<file path="src/rtl/cnn_cls_pkg.sv">
// Shared parameters and helpers for the cnn_classifier_learn head:
// W1 connectivity, W2 initial values and int8 saturating update.
package cnn_cls_pkg;

   localparam int unsigned N_FEAT    = 80;
   localparam int unsigned FEAT_W    = 8;
   localparam int unsigned N_HID     = 16;
   localparam int unsigned N_CLASS   = 8;
   localparam int unsigned LABEL_W   = 8;
   localparam int unsigned HID_ACC_W = 18;
   localparam int unsigned LOGIT_W   = 24;
   localparam int unsigned W_W       = 8;
   localparam int unsigned HID_W     = 8;
   localparam int unsigned IDX_W     = $clog2(N_CLASS);

   localparam logic [LABEL_W-1:0] ANOMALY_CLASS = 8'hFF;
   localparam logic [HID_W-1:0]   HID_MAX       = 8'd127;

   typedef logic signed [W_W-1:0] w8_t;

   // FC1 is a fixed fold: hidden h sums every feature whose index is h mod N_HID
   function automatic logic w1_coef(input int unsigned h, input int unsigned i);
      return (i % N_HID) == h;
   endfunction

   function automatic w8_t w2_init(input int unsigned c, input int unsigned h);
      return (c == h) ? W_W'(c + 1) : '0;
   endfunction

   // a +/- d clamped to the int8 range; d is a non-negative hidden activation
   function automatic w8_t sat_add8(input w8_t a, input logic [HID_W-1:0] d, input logic neg);
      logic signed [W_W+1:0] aa;
      logic signed [W_W+1:0] dd;
      logic signed [W_W+1:0] s;
      aa = (W_W+2)'(a);
      dd = signed'({2'b00, d});
      s  = neg ? (aa - dd) : (aa + dd);
      if (s > 10'sd127)       return 8'sd127;
      else if (s < -10'sd128) return -8'sd128;
      else                    return W_W'(s);
   endfunction

endpackage

</file>
<file path="src/rtl/cnn_cls_argmax.sv">
// Combinational argmax over N_CLASS signed logits; ties go to the lowest index.
module cnn_cls_argmax
   import cnn_cls_pkg::*;
(
   input  logic signed [LOGIT_W-1:0] i_logit [N_CLASS],
   output logic        [IDX_W-1:0]   o_idx_c
);

   logic signed [LOGIT_W-1:0] w_best;

   // strict greater-than keeps the earliest maximum
   always_comb begin
      w_best  = i_logit[0];
      o_idx_c = '0;
      for (int unsigned c = 1; c < N_CLASS; c++) begin
         if (i_logit[c] > w_best) begin
            w_best  = i_logit[c];
            o_idx_c = IDX_W'(c);
         end
      end
   end

endmodule

</file>
<file path="src/rtl/cnn_classifier_learn.sv">
// FC1(fixed)+ReLU -> FC2(int8) -> argmax classifier head with anomaly override.
// Define CNN_CLS_LEARN_EN for online perceptron learning of the FC2 weights.
module cnn_classifier_learn
   import cnn_cls_pkg::*;
(
   input  logic                       clk,
   input  logic                       rst,
   input  logic [N_FEAT*FEAT_W-1:0]   features_in_flat,
   input  logic [LABEL_W-1:0]         label_in,
   input  logic                       label_in_valid,
   input  logic                       anomaly_flag,
   output logic [LABEL_W-1:0]         class_label
);

   logic [N_FEAT*FEAT_W-1:0]  r_feat;
   logic [HID_W-1:0]          r_hid   [N_HID];
   logic signed [LOGIT_W-1:0] r_logit [N_CLASS];
   logic [IDX_W-1:0]          r_pred;
   logic [LABEL_W-1:0]        r_class;

   logic signed [HID_ACC_W-1:0] w_acc   [N_HID];
   logic [HID_W-1:0]            w_hid   [N_HID];
   logic signed [LOGIT_W-1:0]   w_logit [N_CLASS];
   w8_t                         w_w2    [N_CLASS][N_HID];
   logic [IDX_W-1:0]            w_pred;

   // FC1 with ReLU clamp to [0,127]
   always_comb begin
      for (int unsigned h = 0; h < N_HID; h++) begin
         w_acc[h] = '0;
         for (int unsigned i = 0; i < N_FEAT; i++) begin
            if (w1_coef(h, i))
               w_acc[h] = w_acc[h] + HID_ACC_W'(signed'(r_feat[i*FEAT_W +: FEAT_W]));
         end
         if (w_acc[h][HID_ACC_W-1])                    w_hid[h] = '0;
         else if (|w_acc[h][HID_ACC_W-2:HID_W-1])      w_hid[h] = HID_MAX;
         else                                          w_hid[h] = {1'b0, w_acc[h][HID_W-2:0]};
      end
   end

   always_comb begin
      for (int unsigned c = 0; c < N_CLASS; c++) begin
         w_logit[c] = '0;
         for (int unsigned h = 0; h < N_HID; h++) begin
            w_logit[c] = w_logit[c]
                       + LOGIT_W'(w_w2[c][h]) * LOGIT_W'(signed'({1'b0, r_hid[h]}));
         end
      end
   end

   cnn_cls_argmax u_argmax (
      .i_logit (r_logit),
      .o_idx_c (w_pred)
   );

   always_ff @(posedge clk) begin
      if (rst) begin
         r_feat  <= '0;
         r_hid   <= '{default: '0};
         r_logit <= '{default: '0};
         r_pred  <= '0;
         r_class <= '0;
      end else begin
         r_feat  <= features_in_flat;
         r_hid   <= w_hid;
         r_logit <= w_logit;
         r_pred  <= w_pred;
         r_class <= anomaly_flag ? ANOMALY_CLASS : LABEL_W'(w_pred);
      end
   end

   assign class_label = r_class;

`ifdef CNN_CLS_LEARN_EN
   w8_t              r_w2 [N_CLASS][N_HID];
   logic             r_lv;
   logic             w_learn;
   logic [IDX_W-1:0] w_lbl;

   assign w_lbl   = label_in[IDX_W-1:0];
   assign w_learn = label_in_valid && !r_lv && !anomaly_flag
                 && (label_in < LABEL_W'(N_CLASS)) && (w_lbl != r_pred);

   // an anomaly-masked edge still updates r_lv, so it is consumed
   always_ff @(posedge clk) begin
      if (rst) begin
         r_lv <= 1'b0;
         for (int unsigned c = 0; c < N_CLASS; c++)
            for (int unsigned h = 0; h < N_HID; h++)
               r_w2[c][h] <= w2_init(c, h);
      end else begin
         r_lv <= label_in_valid;
         if (w_learn) begin
            for (int unsigned h = 0; h < N_HID; h++) begin
               r_w2[w_lbl][h]  <= sat_add8(r_w2[w_lbl][h], r_hid[h], 1'b0);
               r_w2[r_pred][h] <= sat_add8(r_w2[r_pred][h], r_hid[h], 1'b1);
            end
         end
      end
   end

   assign w_w2 = r_w2;
`else
   logic w_unused;
   assign w_unused = ^{label_in, label_in_valid};

   always_comb begin
      for (int unsigned c = 0; c < N_CLASS; c++)
         for (int unsigned h = 0; h < N_HID; h++)
            w_w2[c][h] = w2_init(c, h);
   end
`endif

endmodule

</file>
<file path="config.mk">
export PLATFORM = asap7
export DESIGN_NAME = cnn_classifier_learn
export DESIGN_NICKNAME = d
export VERILOG_FILES = /design/src/rtl/cnn_cls_pkg.sv /design/src/rtl/cnn_cls_argmax.sv /design/src/rtl/cnn_classifier_learn.sv
export SDC_FILE = /design/constraint.sdc
export NUM_CORES = 1
export LEC_CHECK = 0
export ABC_AREA = 1
export BUFFER_PORTS_ARGS = -buffer_cell BUFx2_ASAP7_75t_R
export CAP_MARGIN = 40
export CORE_UTILIZATION = 60
export CORNER = BC
export CTS_CLUSTER_SIZE = 16
export DETAILED_ROUTE_END_ITERATION = 10
export GPL_TIMING_DRIVEN = 0
export PLACE_DENSITY_LB_ADDON = 0.25
export SKIP_CTS_REPAIR_TIMING = 1
export SYNTH_ARGS = -nofsm -noshare
export SYNTH_HDL_FRONTEND = slang
export SYNTH_SLANG_ARGS = --single-unit
</file>
<file path="constraint.sdc">
# times in ps, capacitances in fF
create_clock -name clk -period 2560 [get_ports clk]
set_clock_uncertainty 15 [all_clocks]
set_input_delay 128 -clock clk [delete_from_list [all_inputs] [get_ports clk]]
set_output_delay 128 -clock clk [all_outputs]
set_load 1 [all_outputs]
</file>
==> Word level (Yosys, flattened, before mapping) <==
Cells that the tools add are included.
{ "totals": {"register_bits": 775, "inputBits": 652, "wordCells": 99} }
{ "op_classes": {"add_sub_neg": 32, "mul": 4, "magnitude_cmp": 7, "muxes": 22, "n_reduce_logical": 16} }
{ "ops": {"columns": ["op", "count"], "rows": [
  ["$mux 24", 5],
  ["$add 11x8->12", 8],
  ["$add 10x8->11", 8],
  ["$add 9x8->10", 8],
  ["$reduce_or 10->1", 8],
  ["$add 8x8->9", 8],
  ["$gt 24x24->1", 3],
  ["$mux 7", 8],
  ["$gt 11x24->1", 1],
  ["$gt 12x24->1", 1],
  ["$gt 24x10->1", 1],
  ["$mul 3x8->11 const A", 2],
  ["$mul 2x8->10 const A", 2],
  ["$reduce_or 2->1", 8],
  ["$mux 3", 4],
  ["$gt 9x8->1", 1],
  ["$mux 9", 1],
  ["$mux 8", 1],
  ["$mux 2", 2],
  ["$mux 1", 1]
]} }

==> Depth between registers and ports, before layout <==
Gate-level depths: netlist (run 1).
{ "depth": {"ltp_word": 15, "mapped_depth": 61} }

==> By module <==
Synthesis (run 1) repeated with hierarchy kept, for this count alone.
{ "unflattened": {"hier_cells": 5063, "area_unflattened_um2": 555.688} }
{ "modules_own_cells": {"columns": ["mod", "instances", "cells_per_inst", "area_each_um2", "seq_area_each_um2"], "rows": [
  ["cnn_classifier_learn", 1, 2571, 325.528, 130.054],
  ["cnn_cls_argmax", 1, 2492, 230.160, 0.000]
]} }

==> Worst setup path after synthesis (run 1) <==
OpenSTA, ideal clock, no wires.
{ "synth_timing": {"path_type": "register -> register", "start": "reg r_logit[149] (netlist name)", "end": "reg r_class[0] (netlist: class_label[0])", "setup_time_ps": 14.0, "arrival_ps": 900.0, "path_slack_ps": 1631.1, "stages_incl_launch_ff": 57, "path_buffers": 6, "synth_period_minus_slack_ps": 928.9, "cell_sequence": "DFFHQNx1 XNOR2x2 NAND2x1 INVx1 NAND2x1 OAI21x1 BUFx12f NAND3x1 AOI21x1 NOR2x2 NOR2x2 NAND2x2 NOR2x2 INVx2 AOI21x1 BUFx6f NAND2x2 NAND2x1 [... 21 more ...] OAI21x1 BUFx6f BUFx6f NOR2x1 OAI21x1 NAND2x1 NOR2x1 NAND2x1 INVx1 AOI21x1 OAI21x1 NAND2x2 NOR2x1 OAI21x1 OAI21x1 AOI21x1 OAI21x1 AOI21x1"} }
{ "synth_via": {"elab_chain_len": 15, "word_cells_on_any_way": 21, "cone_classes": "order compare: 7; mux: 14"} }
{ "synth_rtl": {"columns": ["item", "line", "source"], "rows": [
  ["from (decl)", "cnn_classifier_learn.sv:17", "logic signed [LOGIT_W-1:0] r_logit [N_CLASS];"],
  ["from (signal assigned)", "cnn_classifier_learn.sv:66", "r_logit <= w_logit;"],
  ["$gt 9x8->1", "cnn_cls_argmax.sv:16", "if (i_logit[c] > w_best) begin"],
  ["$mux 9", "cnn_cls_argmax.sv:16", null],
  ["$gt 24x10->1", "cnn_cls_argmax.sv:16", null],
  ["$mux 24", "cnn_cls_argmax.sv:16", null],
  ["$gt 11x24->1", "cnn_cls_argmax.sv:16", null],
  ["$mux 24", "cnn_cls_argmax.sv:16", null],
  ["$gt 24x24->1", "cnn_cls_argmax.sv:16", null],
  ["$mux 24", "cnn_cls_argmax.sv:16", null],
  ["$gt 24x24->1", "cnn_cls_argmax.sv:16", null],
  ["$mux 24", "cnn_cls_argmax.sv:16", null],
  ["$gt 24x24->1", "cnn_cls_argmax.sv:16", null],
  ["$mux 24", "cnn_cls_argmax.sv:16", null],
  ["$gt 12x24->1", "cnn_cls_argmax.sv:16", null],
  ["$mux 3 *", "cnn_cls_argmax.sv:16", null],
  ["$mux 8 *", "cnn_classifier_learn.sv:68", "r_class <= anomaly_flag ? ANOMALY_CLASS : LABEL_W'(w_pred);"],
  ["to (signal assigned)", "cnn_classifier_learn.sv:68", null],
  ["to (decl)", "cnn_classifier_learn.sv:19", "logic [LABEL_W-1:0] r_class;"]
]} }
Mark *: on every way between the ends. The rest lies on a longest branch, timed or not.
A chain may end at the register's enable or synchronous reset.

==> Worst setup path in the final report (run 1) <==
{ "layout_timing": {"start": "reg r_logit[146] (netlist name)", "end": "reg r_class[1] (netlist: class_label[1])"} }
{ "layout_via": {"elab_chain_len": 15, "word_cells_on_any_way": 20, "cone_classes": "order compare: 7; mux: 13"} }
{ "layout_rtl": {"columns": ["item", "line"], "rows": [
  ["$gt 9x8->1", "cnn_cls_argmax.sv:16"],
  ["$mux 9 *", "cnn_cls_argmax.sv:16"],
  ["$gt 24x10->1", "cnn_cls_argmax.sv:16"],
  ["$mux 24", "cnn_cls_argmax.sv:16"],
  ["$gt 11x24->1", "cnn_cls_argmax.sv:16"],
  ["$mux 24", "cnn_cls_argmax.sv:16"],
  ["$gt 24x24->1", "cnn_cls_argmax.sv:16"],
  ["$mux 24", "cnn_cls_argmax.sv:16"],
  ["$gt 24x24->1", "cnn_cls_argmax.sv:16"],
  ["$mux 24", "cnn_cls_argmax.sv:16"],
  ["$gt 24x24->1", "cnn_cls_argmax.sv:16"],
  ["$mux 24", "cnn_cls_argmax.sv:16"],
  ["$gt 12x24->1", "cnn_cls_argmax.sv:16"],
  ["$mux 3 *", "cnn_cls_argmax.sv:16"],
  ["$mux 8 *", "cnn_classifier_learn.sv:68"]
]} }
Marks and branches as above.

==> impl_metrics.env, run 1 <==
export IMPL_status="finished clean"
export IMPL_detail_route_first_pass_iterations=4
export IMPL_port_buffers=329
export IMPL_crit_fanout=10
export IMPL_route_vias_total=21600
export IMPL_die_w_um=26.5
export IMPL_ff2ff_setup_slack_ps=1524
export IMPL_final_max_slew_viol_count=0
export IMPL_dieHeight_um=26.5
export IMPL_average_cell_area_after_synthesis_um2=0.124
export IMPL_cp_end_kind="flip-flop"
export IMPL_synth_top_flop_cell="DFFHQNx1_ASAP7_75t_R"
export IMPL_timing_final_crit_share_pct=40.5
export IMPL_slowest_delay_ps=53
export IMPL_routedWlPerCell_um=1.89
export IMPL_initial_core_util_pct=60.5
export IMPL_dieArea_um2=702
export IMPL_grt_ovfl_total=0
export IMPL_fmax_mhz=965
export IMPL_clkSinkCount=446
export IMPL_timing_critical_path_slowest_stage_cell="DFFHQNx1_ASAP7_75t_R"
export IMPL_hold_slack_ps=13.1
export IMPL_tightestPinTransition_ps=99.4
export IMPL_floorplan_core_area_um2=594
export IMPL_numCtsBuffers=31
export IMPL_netlist_area_leader_share_pct=36.1
export IMPL_critPathLaunchType="flip-flop"
export IMPL_filler_cell_count=2890
export IMPL_synthCells=2891
export IMPL_cts_max_path_buffers=3
export IMPL_cts_htree_levels=1
export IMPL_hold_path_class="reg -> reg"
export IMPL_clock_pin_transition_on_the_worst_setup_and_hold_timing_paths_ps=11
export IMPL_proportion_of_layout_cells_with_a_drive_suffix_above_1_pct=29.9
export IMPL_relSlewSlack_pct=68.9
export IMPL_post_drt_via_cell_ratio=6.28
export IMPL_crit_top_cell="OAI21x1_ASAP7_75t_R"
export IMPL_grt_pass1_vias=22200
export IMPL_antenna_violating_nets_post_route=0
export IMPL_place_hpwl_mm=5.69
export IMPL_root_buffer="BUFx8_ASAP7_75t_R"
export IMPL_ioPinCount=660
export IMPL_post_synth_design_cell_area_um2=360
export IMPL_residual_drc=0
export IMPL_setup_tns_final_ps=0
export IMPL_num_rows=90
export IMPL_antenna_cells=0
export IMPL_synth_seq_area_share_pct=36.1
export IMPL_grtUsageTotal_pct=11.5
export IMPL_layout_nets=4139
export IMPL_worst_path_arrival_time_ps=1081
export IMPL_post_synth_most_frequent_cells="771 x INVx1_ASAP7_75t_R, 446 x DFFHQNx1_ASAP7_75t_R, 357 x AND2x2_ASAP7_75t_R"
export IMPL_yosys_cell_types_count=43
export IMPL_worst_setup_path_type="reg -> reg"
export IMPL_pin_count_of_the_biggest_net_entering_global_routing=17
export IMPL_rsz0062_at_grt="no"
export IMPL_globalplace_congestion=0.593
export IMPL_final_setup_viol_count=0
export IMPL_clock_tree_from_tritoncts="done"
export IMPL_grt_pass1_wl_mm=10.5
export IMPL_critPathRequiredTime_ps=2605
export IMPL_synthToLayoutAreaGrowth_pct=10.8
export IMPL_synth_most_common_cell="INVx1_ASAP7_75t_R"
export IMPL_cell_accounting_for_the_most_synthesized_area="DFFHQNx1_ASAP7_75t_R"
export IMPL_finalCriticalPeriod_ps=1036
export IMPL_synth_seq_cells=446
export IMPL_ys_async_sr_fraction_pct=0
export IMPL_drv_max_cap_violation_count=0
export IMPL_ys_warn_count=1
export IMPL_post_syn_nets=3777
export IMPL_synthTopCellsByArea="DFFHQNx1_ASAP7_75t_R 36%, FAx1_ASAP7_75t_R 13%, INVx1_ASAP7_75t_R 9.4%"
export IMPL_initialDrtViolationCount=456
export IMPL_insertion_delay_ps=82
export IMPL_finalWirelength_mm=6.50
export IMPL_final_hold_violation_count=0
-- layout by cell type, fill, tap and decap left out, types with 10 or more instances in the layout --
master                netlist  final
BUFx2_ASAP7_75t_R          65    396
OAI21x1_ASAP7_75t_R       120    120
AO21x1_ASAP7_75t_R         35     35
NAND2x1_ASAP7_75t_R       175    175
AOI21x1_ASAP7_75t_R       170    170
BUFx16f_ASAP7_75t_R         0     28
OA21x2_ASAP7_75t_R         19     19
XOR2x2_ASAP7_75t_R         78     78
INVx1_ASAP7_75t_R         771    771
FAx1_ASAP7_75t_R          234    234
OA211x2_ASAP7_75t_R        10     10
XNOR2x2_ASAP7_75t_R        27     27
AND3x1_ASAP7_75t_R         36     36
DFFHQNx1_ASAP7_75t_R      446    446
NOR2x1_ASAP7_75t_R        224    224
NAND3x1_ASAP7_75t_R        26     26
NOR3x1_ASAP7_75t_R         13     13
AND2x2_ASAP7_75t_R        357    357
-- state kept, by name, summed over array words and instances, names as in the netlist --
register     flops
r_logit         66
r_feat         320
r_hid           56
class_label      4
-- worst paths after layout --
kind / startpoint / to / depth (start not counted)
hold / removal: r_hid[115] / r_logit[148] / 1
setup reg to reg: r_logit[146] / class_label[1] / 54
hold reg to reg: r_hid[115] / r_logit[148] / 1
setup / recovery: r_logit[146] / class_label[1] / 54
-- cells by family (layout without fill, tap and decap cells) --
logic type | after synthesis | after routing | share of synthesized area [%]
xor gates and xnor gates | 107 | 107 | 4.78
buffers and inverters | 858 | 1221 | 11.3
AOI/OAI and AO/OA | 378 | 378 | 12.1
and+or+nand+nor | 861 | 861 | 22.1
adders and majority gates | 241 | 241 | 13.5
DFF | 446 | 446 | 36.1
-- through the flow --
step	cells	area, um2	worst slack [ps]	utilization (%)
floorplan	2891	360	1631	-
global placement	3400	389	1560	65.5
detailed placement	3400	389	1542	65.5
CTS	3434	399	1532	67.1
global route	3434	399	1483	67.1
finish	3434	399	1524	67.1
-- routing by layer --
layer	vias to the layer above	GRT usage, %	wire length [um]
M1	8593	-	-
M2	11600	27.3	2440
M3	1133	22.4	3050
M4	227	4.06	790
M5	0	2.36	227
M6	0	0	0
M7	-	0	0
-- critical path: cells and delay by family, from the launching register on --
kind / cells / cell delay (ps)
xor gates and xnor gates: 1 / 27
buffers and inverters: 9 / 177
DFF: 1 / 53
AOI/OAI and AO/OA: 22 / 369
and+or+nand+nor: 22 / 351
-- layout make-up --
class                           count  area (um2)  area share [%]
Buffer                             79        6.52            1.63
Sequential cell                   446         130            32.6
Clock inverter                      1       0.146          0.0365
Clock buffer                       33        9.65            2.42
Multi-Input combinational cell   1587         189            47.4
Tap cell                          180        5.25            1.32
Timing Repair Buffer              329        24.0            6.01
Inverter                          779        34.2            8.57
Power of run 1 is left out: the tool's default activity adds up to more than one toggle a clock period on the data nets, which glitch-free logic cannot reach.
==> run 2: changes to the inputs <==
Settings changed: ABC_AREA 1 to 0, CORE_UTILIZATION 60 to 55.
Clock period 2560 ps to 1020 ps, I/O delays scaled along.
==> run 2 against run 1 <==
  * First-iteration DRC count increased by 12%
  * Synthesized cell count decreased by 11%
  * Critical endpoint is now class_label[2]
  * Maximum frequency increased by 4.3%
  * The run now ends with hold timing unresolved
  * Worst hold slack got worse by 46 ps
  * Global-route usage decreased by 0.77 points
  * Area after synthesis decreased by 7.2%
  * Cell count increased by 9.3%
==> impl_metrics.env, run 2 <==
export IMPL_fin_cells=3753
export IMPL_dieHeight_um=26.6
export IMPL_critPathLaunchType="flip-flop"
export IMPL_relSlewSlack_pct=68.0
export IMPL_finalWirelength_mm=7.33
export IMPL_clkSinkCount=446
export IMPL_synth_seq_area_share_pct=38.9
export IMPL_rsz0062_at_grt="no"
export IMPL_final_max_slew_viol_count=0
export IMPL_synth_top_flop_cell="DFFHQNx1_ASAP7_75t_R"
export IMPL_root_buffer="BUFx8_ASAP7_75t_R"
export IMPL_cts_max_path_buffers=3
export IMPL_residual_drc=0
export IMPL_place_hpwl_mm=5.24
export IMPL_globalplace_congestion=0.572
export IMPL_synth_seq_cells=446
export IMPL_post_syn_nets=3468
export IMPL_pin_count_of_the_biggest_net_entering_global_routing=17
export IMPL_timing_final_crit_share_pct=97.4
export IMPL_antenna_cells=0
export IMPL_hold_slack_ps=-33.2
export IMPL_fmax_mhz=1010
export IMPL_routedWlPerCell_um=1.95
export IMPL_m2Wirelength_mm=2.47
export IMPL_ys_warn_count=1
export IMPL_mostFrequentLayoutCell="BUFx2_ASAP7_75t_R"
export IMPL_cell_accounting_for_the_most_synthesized_area="DFFHQNx1_ASAP7_75t_R"
export IMPL_final_setup_viol_count=0
export IMPL_grt_pass1_wl_mm=9.85
export IMPL_largest_register="r_feat"
export IMPL_crit_fanout=10
export IMPL_ioPinCount=660
export IMPL_synthTopCellsByArea="DFFHQNx1_ASAP7_75t_R 39%, FAx1_ASAP7_75t_R 14%, AND2x2_ASAP7_75t_R 10%"
export IMPL_status="finished, violations left"
export IMPL_port_buffers=330
export IMPL_numCtsBuffers=31
export IMPL_yosys_cell_types_count=47
export IMPL_hold_path_class="in -> reg"
export IMPL_cp_end_kind="flip-flop"
export IMPL_power_per_cell_area_nw_per_um2=9100
export IMPL_die_w_um=26.6
export IMPL_filler_cell_count=2565
export IMPL_num_rows=90
export IMPL_failed_checks="hold timing"
export IMPL_initial_core_util_pct=55.9
export IMPL_post_drt_via_cell_ratio=6.35
export IMPL_grt_ovfl_total=0
export IMPL_dpl_cell_count=3092
export IMPL_placed_cell_area_um2=363
export IMPL_cts_htree_levels=1
export IMPL_power_ir_vdd_worst_v=0.00771
export IMPL_postLayoutCellArea_um2=419
export IMPL_post_synth_design_cell_area_um2=334
export IMPL_clock_pin_transition_on_the_worst_setup_and_hold_timing_paths_ps=12
export IMPL_crit_start="r_logit[171]"
export IMPL_synthCells=2582
export IMPL_slowest_delay_ps=49
export IMPL_max_layer_used="M5"
export IMPL_worst_setup_path_type="reg -> reg"
export IMPL_routed_wl_m3_mm=3.69
export IMPL_post_synth_most_frequent_cells="688 x INVx1_ASAP7_75t_R, 446 x DFFHQNx1_ASAP7_75t_R, 380 x AND2x2_ASAP7_75t_R"
export IMPL_layout_nets=4458
export IMPL_drv_max_cap_violation_count=0
export IMPL_most_common_layout_cells="1029 x BUFx2_ASAP7_75t_R, 688 x INVx1_ASAP7_75t_R, 446 x DFFHQNx1_ASAP7_75t_R, 380 x AND2x2_ASAP7_75t_R, 234 x FAx1_ASAP7_75t_R"
export IMPL_synth_most_common_cell="INVx1_ASAP7_75t_R"
export IMPL_final_hold_violation_count=114
export IMPL_detail_route_first_pass_iterations=5
export IMPL_clock_tree_from_tritoncts="done"
export IMPL_insertion_delay_ps=82
export IMPL_initialDrtViolationCount=510
export IMPL_floorplan_core_area_um2=597
export IMPL_setup_tns_final_ps=0
export IMPL_proportion_of_layout_cells_with_a_drive_suffix_above_1_pct=49.3
export IMPL_largest_register_ff_count=320
export IMPL_critPathRequiredTime_ps=1068
export IMPL_finalCriticalPeriod_ps=994
export IMPL_netlist_area_leader_share_pct=38.9
export IMPL_route_vias_total=23800
export IMPL_detailroute_wirelength_m4_um=877
export IMPL_regToRegStartpoint="r_logit[171]"
export IMPL_final_core_util_pct=70.1
export IMPL_synthToLayoutAreaGrowth_pct=25.4
export IMPL_ys_async_sr_fraction_pct=0
export IMPL_power_static_leakage_nw=273
export IMPL_dieArea_um2=710
export IMPL_worst_hold_startpoint="features_in_flat[319]"
export IMPL_tightestPinTransition_ps=102
export IMPL_timing_critical_path_slowest_stage_cell="DFFHQNx1_ASAP7_75t_R"
export IMPL_average_cell_area_after_synthesis_um2=0.129
export IMPL_worst_path_arrival_time_ps=1042
export IMPL_antenna_violating_nets_post_route=0
export IMPL_grt_pass1_vias=20400
export IMPL_top_regs="r_feat: 320 flops, r_logit: 66 flops, r_hid: 56 flops"
export IMPL_grtUsageTotal_pct=10.7
-- run 2: cell count changes in the layout (fill, tap and decap cells not counted), sizes merged, moves of 88 or more --
cell	previous run	this run
NOR2	230	82
INV	780	692
AOI21	170	56
OAI21	120	27
BUF	441	1070
NAND2	182	42
-- run 2: area by class of cell --
| class | instances | area, um2 | share of cell area (%) |
|---|---|---|---|
| plain buffers | 80 | 6.50 | 1.55 |
| clock buffers | 33 | 9.65 | 2.30 |
| clock inverters | 1 | 0.146 | 0.0348 |
| inverters | 691 | 30.3 | 7.23 |
| multi-input cells | 1365 | 167 | 39.9 |
| flip-flops and latches | 446 | 130 | 31.1 |
| well taps | 180 | 5.25 | 1.25 |
| repair buffers | 957 | 69.8 | 16.7 |
-- run 2: cells by family (layout without fill, tap and decap cells) --
kind of cell / count (synthesis) / after routing / share of synthesized area, %
DFF: 446 / 446 / 38.9
adders and majority gates: 269 / 269 / 15.7
xor gates and xnor gates: 114 / 114 / 5.48
buffers and inverters: 771 / 1762 / 11.0
AOI/OAI and AO/OA: 314 / 314 / 10.9
and+or+nand+nor: 668 / 668 / 18.0
-- run 2: worst paths after layout --
check                   end  slack [ps]  depth (start not counted)
max          class_label[2]          26                         38
min             r_feat[319]         -33                          2
min reg2reg    r_logit[104]          14                          1
max reg2reg  class_label[2]          26                         38
-- run 2: critical path, delay by kind of cell (launching register included) --
family                 cells  cell delay (ps)
AO/OA/AOI/OAI             20              492
XOR/XNOR                   1               30
AND/OR/NAND/NOR           11              272
buffers and inverters      6              104
flip-flops                 1               49
-- run 2: per-stage QoR --
| stage | power [mW] | setup WS, ps |
|---|---|---|
| after detailed placement | 3.24 | 49.2 |
| after global routing | 3.92 | 9.30 |
| final | 3.81 | 26.3 |
| after global placement | 3.22 | 52.5 |
| after CTS | 3.74 | 42.4 |
| after floorplan | 3.01 | 111 |
-- run 2: power by group --
part | total, mW | internal, mW | switching [mW]
Combinational | 2.49 | 1.26 | 1.23
Clock | 0.502 | 0.272 | 0.230
Sequential | 0.818 | 0.760 | 0.0575
-- run 2: layer usage --
layer | vias to the layer above | global-route usage, %
M7 | - | 0
M6 | 0 | 0
M5 | 0 | 2.65
M4 | 273 | 3.70
M3 | 1523 | 20.9
M2 | 12900 | 25.3
M1 | 9149 | -
(Power assumes the default switching activity.)
==> run 3: changes to the inputs <==
Settings changed: CORE_UTILIZATION 55 to 56, CTS_BUF_LIST from default to BUFx4_ASAP7_75t_R BUFx8_ASAP7_75t_R, MAX_ROUTING_LAYER from default to M5.
==> run 3 against run 2 <==
  * The flow still finishes with violations (hold timing)
  * Cell count increased by 1.8%
  * Sequential cell count stayed put
  * Global-route usage is 3.6 points higher
  * Final area grew 1.0%
  * Core utilization grew 1.3 points
  * Sequential share of layout area fell by 0.31 points
  * Highest routed layer unchanged
==> impl_metrics.env, run 3 (synthesis gave the netlist of run 2 again) <==
export IMPL_status="finished, violations left"
export IMPL_failed_checks="hold timing"
export IMPL_route_vias_total=24600
export IMPL_setup_tns_final_ps=0
export IMPL_place_hpwl_mm=5.18
export IMPL_drv_max_cap_violation_count=0
export IMPL_cp_end_kind="flip-flop"
export IMPL_rsz0062_at_grt="no"
export IMPL_root_buffer="BUFx8_ASAP7_75t_R"
export IMPL_synthToLayoutAreaGrowth_pct=26.6
export IMPL_final_hold_violation_count=80
export IMPL_proportion_of_layout_cells_with_a_drive_suffix_above_1_pct=50.2
export IMPL_worst_path_arrival_time_ps=1025
export IMPL_clock_tree_from_tritoncts="done"
export IMPL_final_max_slew_viol_count=0
export IMPL_initialDrtViolationCount=448
export IMPL_layout_nets=4487
export IMPL_hold_path_class="in -> reg"
export IMPL_mostFrequentLayoutCell="BUFx2_ASAP7_75t_R"
export IMPL_initial_core_util_pct=56.4
export IMPL_slowest_delay_ps=50
export IMPL_most_common_layout_cells="1037 x BUFx2_ASAP7_75t_R, 688 x INVx1_ASAP7_75t_R, 446 x DFFHQNx1_ASAP7_75t_R, 380 x AND2x2_ASAP7_75t_R, 234 x FAx1_ASAP7_75t_R"
export IMPL_tightestPinTransition_ps=94.5
export IMPL_cts_htree_levels=2
export IMPL_numCtsBuffers=50
export IMPL_timing_final_crit_share_pct=96.4
export IMPL_top_regs="r_feat: 320 flops, r_logit: 66 flops, r_hid: 56 flops"
export IMPL_residual_drc=0
export IMPL_clkSinkCount=446
export IMPL_power_static_leakage_nw=275
export IMPL_final_critical_path_setup_slack_ps=37.2
export IMPL_power_per_cell_area_nw_per_um2=9140
export IMPL_clock_pin_transition_on_the_worst_setup_and_hold_timing_paths_ps=12
export IMPL_timing_critical_path_slowest_stage_cell="DFFHQNx1_ASAP7_75t_R"
export IMPL_cts_max_path_buffers=3
export IMPL_grtUsageTotal_pct=14.2
export IMPL_largest_register="r_feat"
export IMPL_finalCriticalPeriod_ps=983
export IMPL_relSlewSlack_pct=70.5
export IMPL_floorplan_core_area_um2=592
export IMPL_power_ir_vdd_worst_v=0.00643
export IMPL_pin_count_of_the_biggest_net_entering_global_routing=14
export IMPL_grt_pass1_wl_mm=9.95
export IMPL_final_setup_viol_count=0
export IMPL_num_rows=90
export IMPL_ioPinCount=660
export IMPL_antenna_violating_nets_post_route=0
export IMPL_filler_cell_count=2378
export IMPL_hold_slack_ps=-20.2
export IMPL_worst_setup_path_type="reg -> reg"
export IMPL_grt_ovfl_total=0
export IMPL_crit_top_cell="BUFx6f_ASAP7_75t_R"
export IMPL_critPathLaunchType="flip-flop"
export IMPL_largest_register_ff_count=320
export IMPL_routedWlPerCell_um=2.06
export IMPL_die_w_um=26.4
export IMPL_final_seq_area_um2=130
export IMPL_antenna_cells=0
export IMPL_dieHeight_um=26.4
export IMPL_pre_cts_slack_ps=49.1
export IMPL_grt_pass1_vias=20700
export IMPL_fmax_mhz=1020
export IMPL_port_buffers=330
export IMPL_insertion_delay_ps=69
export IMPL_globalplace_congestion=0.635
export IMPL_finalWirelength_mm=7.86
export IMPL_critPathRequiredTime_ps=1063
export IMPL_final_core_util_pct=71.5
export IMPL_crit_fanout=10
export IMPL_dieArea_um2=698
export IMPL_area_used_by_multi_input_combinational_logic_um2=167
export IMPL_post_drt_via_cell_ratio=6.44
export IMPL_detail_route_first_pass_iterations=4
run 3: changes by cell type in the layout (fill, tap and decap cells not counted):
cell,delta
BUFx8_ASAP7_75t_R,+58
BUFx16f_ASAP7_75t_R,-28
BUFx4_ASAP7_75t_R,+17
INVx2_ASAP7_75t_R,+9
BUFx2_ASAP7_75t_R,+8
INVx3_ASAP7_75t_R,+2
INVx4_ASAP7_75t_R,+2
INVx8_ASAP7_75t_R,-1
run 3: report_power, final:
part,switching [mW],total [mW],internal [mW]
logic,1.23,2.49,1.26
registers,0.0583,0.818,0.760
clock network,0.242,0.554,0.312
total,1.53,3.86,2.33
run 3: cell type report:
class / count / share of cell area (%)
plain buffers: 80 / 1.54
well taps: 180 / 1.24
flip-flops and latches: 446 / 30.7
clock buffers: 78 / 2.93
repair buffers: 967 / 16.7
clock inverters: 13 / 0.200
multi-input cells: 1365 / 39.5
inverters: 691 / 7.16
run 3: final timing paths:
path                               from              to  slack [ps]  depth (start not counted)
setup reg to reg           r_logit[147]  class_label[1]          37                         39
setup / recovery           r_logit[147]  class_label[1]          37                         39
hold / removal    features_in_flat[155]     r_feat[155]         -20                          2
hold reg to reg              r_hid[100]    r_logit[102]          15                          1
run 3: layer usage:
| layer | vias to the layer above | track usage [%] | wire length (um) |
|---|---|---|---|
| M1 | 9251 | - | - |
| M2 | 13300 | 25.7 | 2620 |
| M3 | 1753 | 21.4 | 4000 |
| M4 | 325 | 3.68 | 945 |
| M5 | 0 | 2.85 | 292 |
| M6 | 0 | - | 0 |
| M7 | - | - | 0 |
run 3: per-stage QoR:
| stage | instance area [um2] | instances | power (mW) |
|---|---|---|---|
| after floorplan | 334 | 2582 | 3.01 |
| after global placement | 363 | 3092 | 3.22 |
| after detailed placement | 363 | 3092 | 3.25 |
| after CTS | 377 | 3183 | 3.79 |
| after global routing | 423 | 3820 | 3.98 |
| final | 423 | 3820 | 3.86 |
run 3: critical path, delay by kind of cell (launching register included):
family          cells  cell delay [ps]
xor+xnor            1               30
buf+inv             7              123
simple gates       10              239
flops               1               50
compound gates     21              500
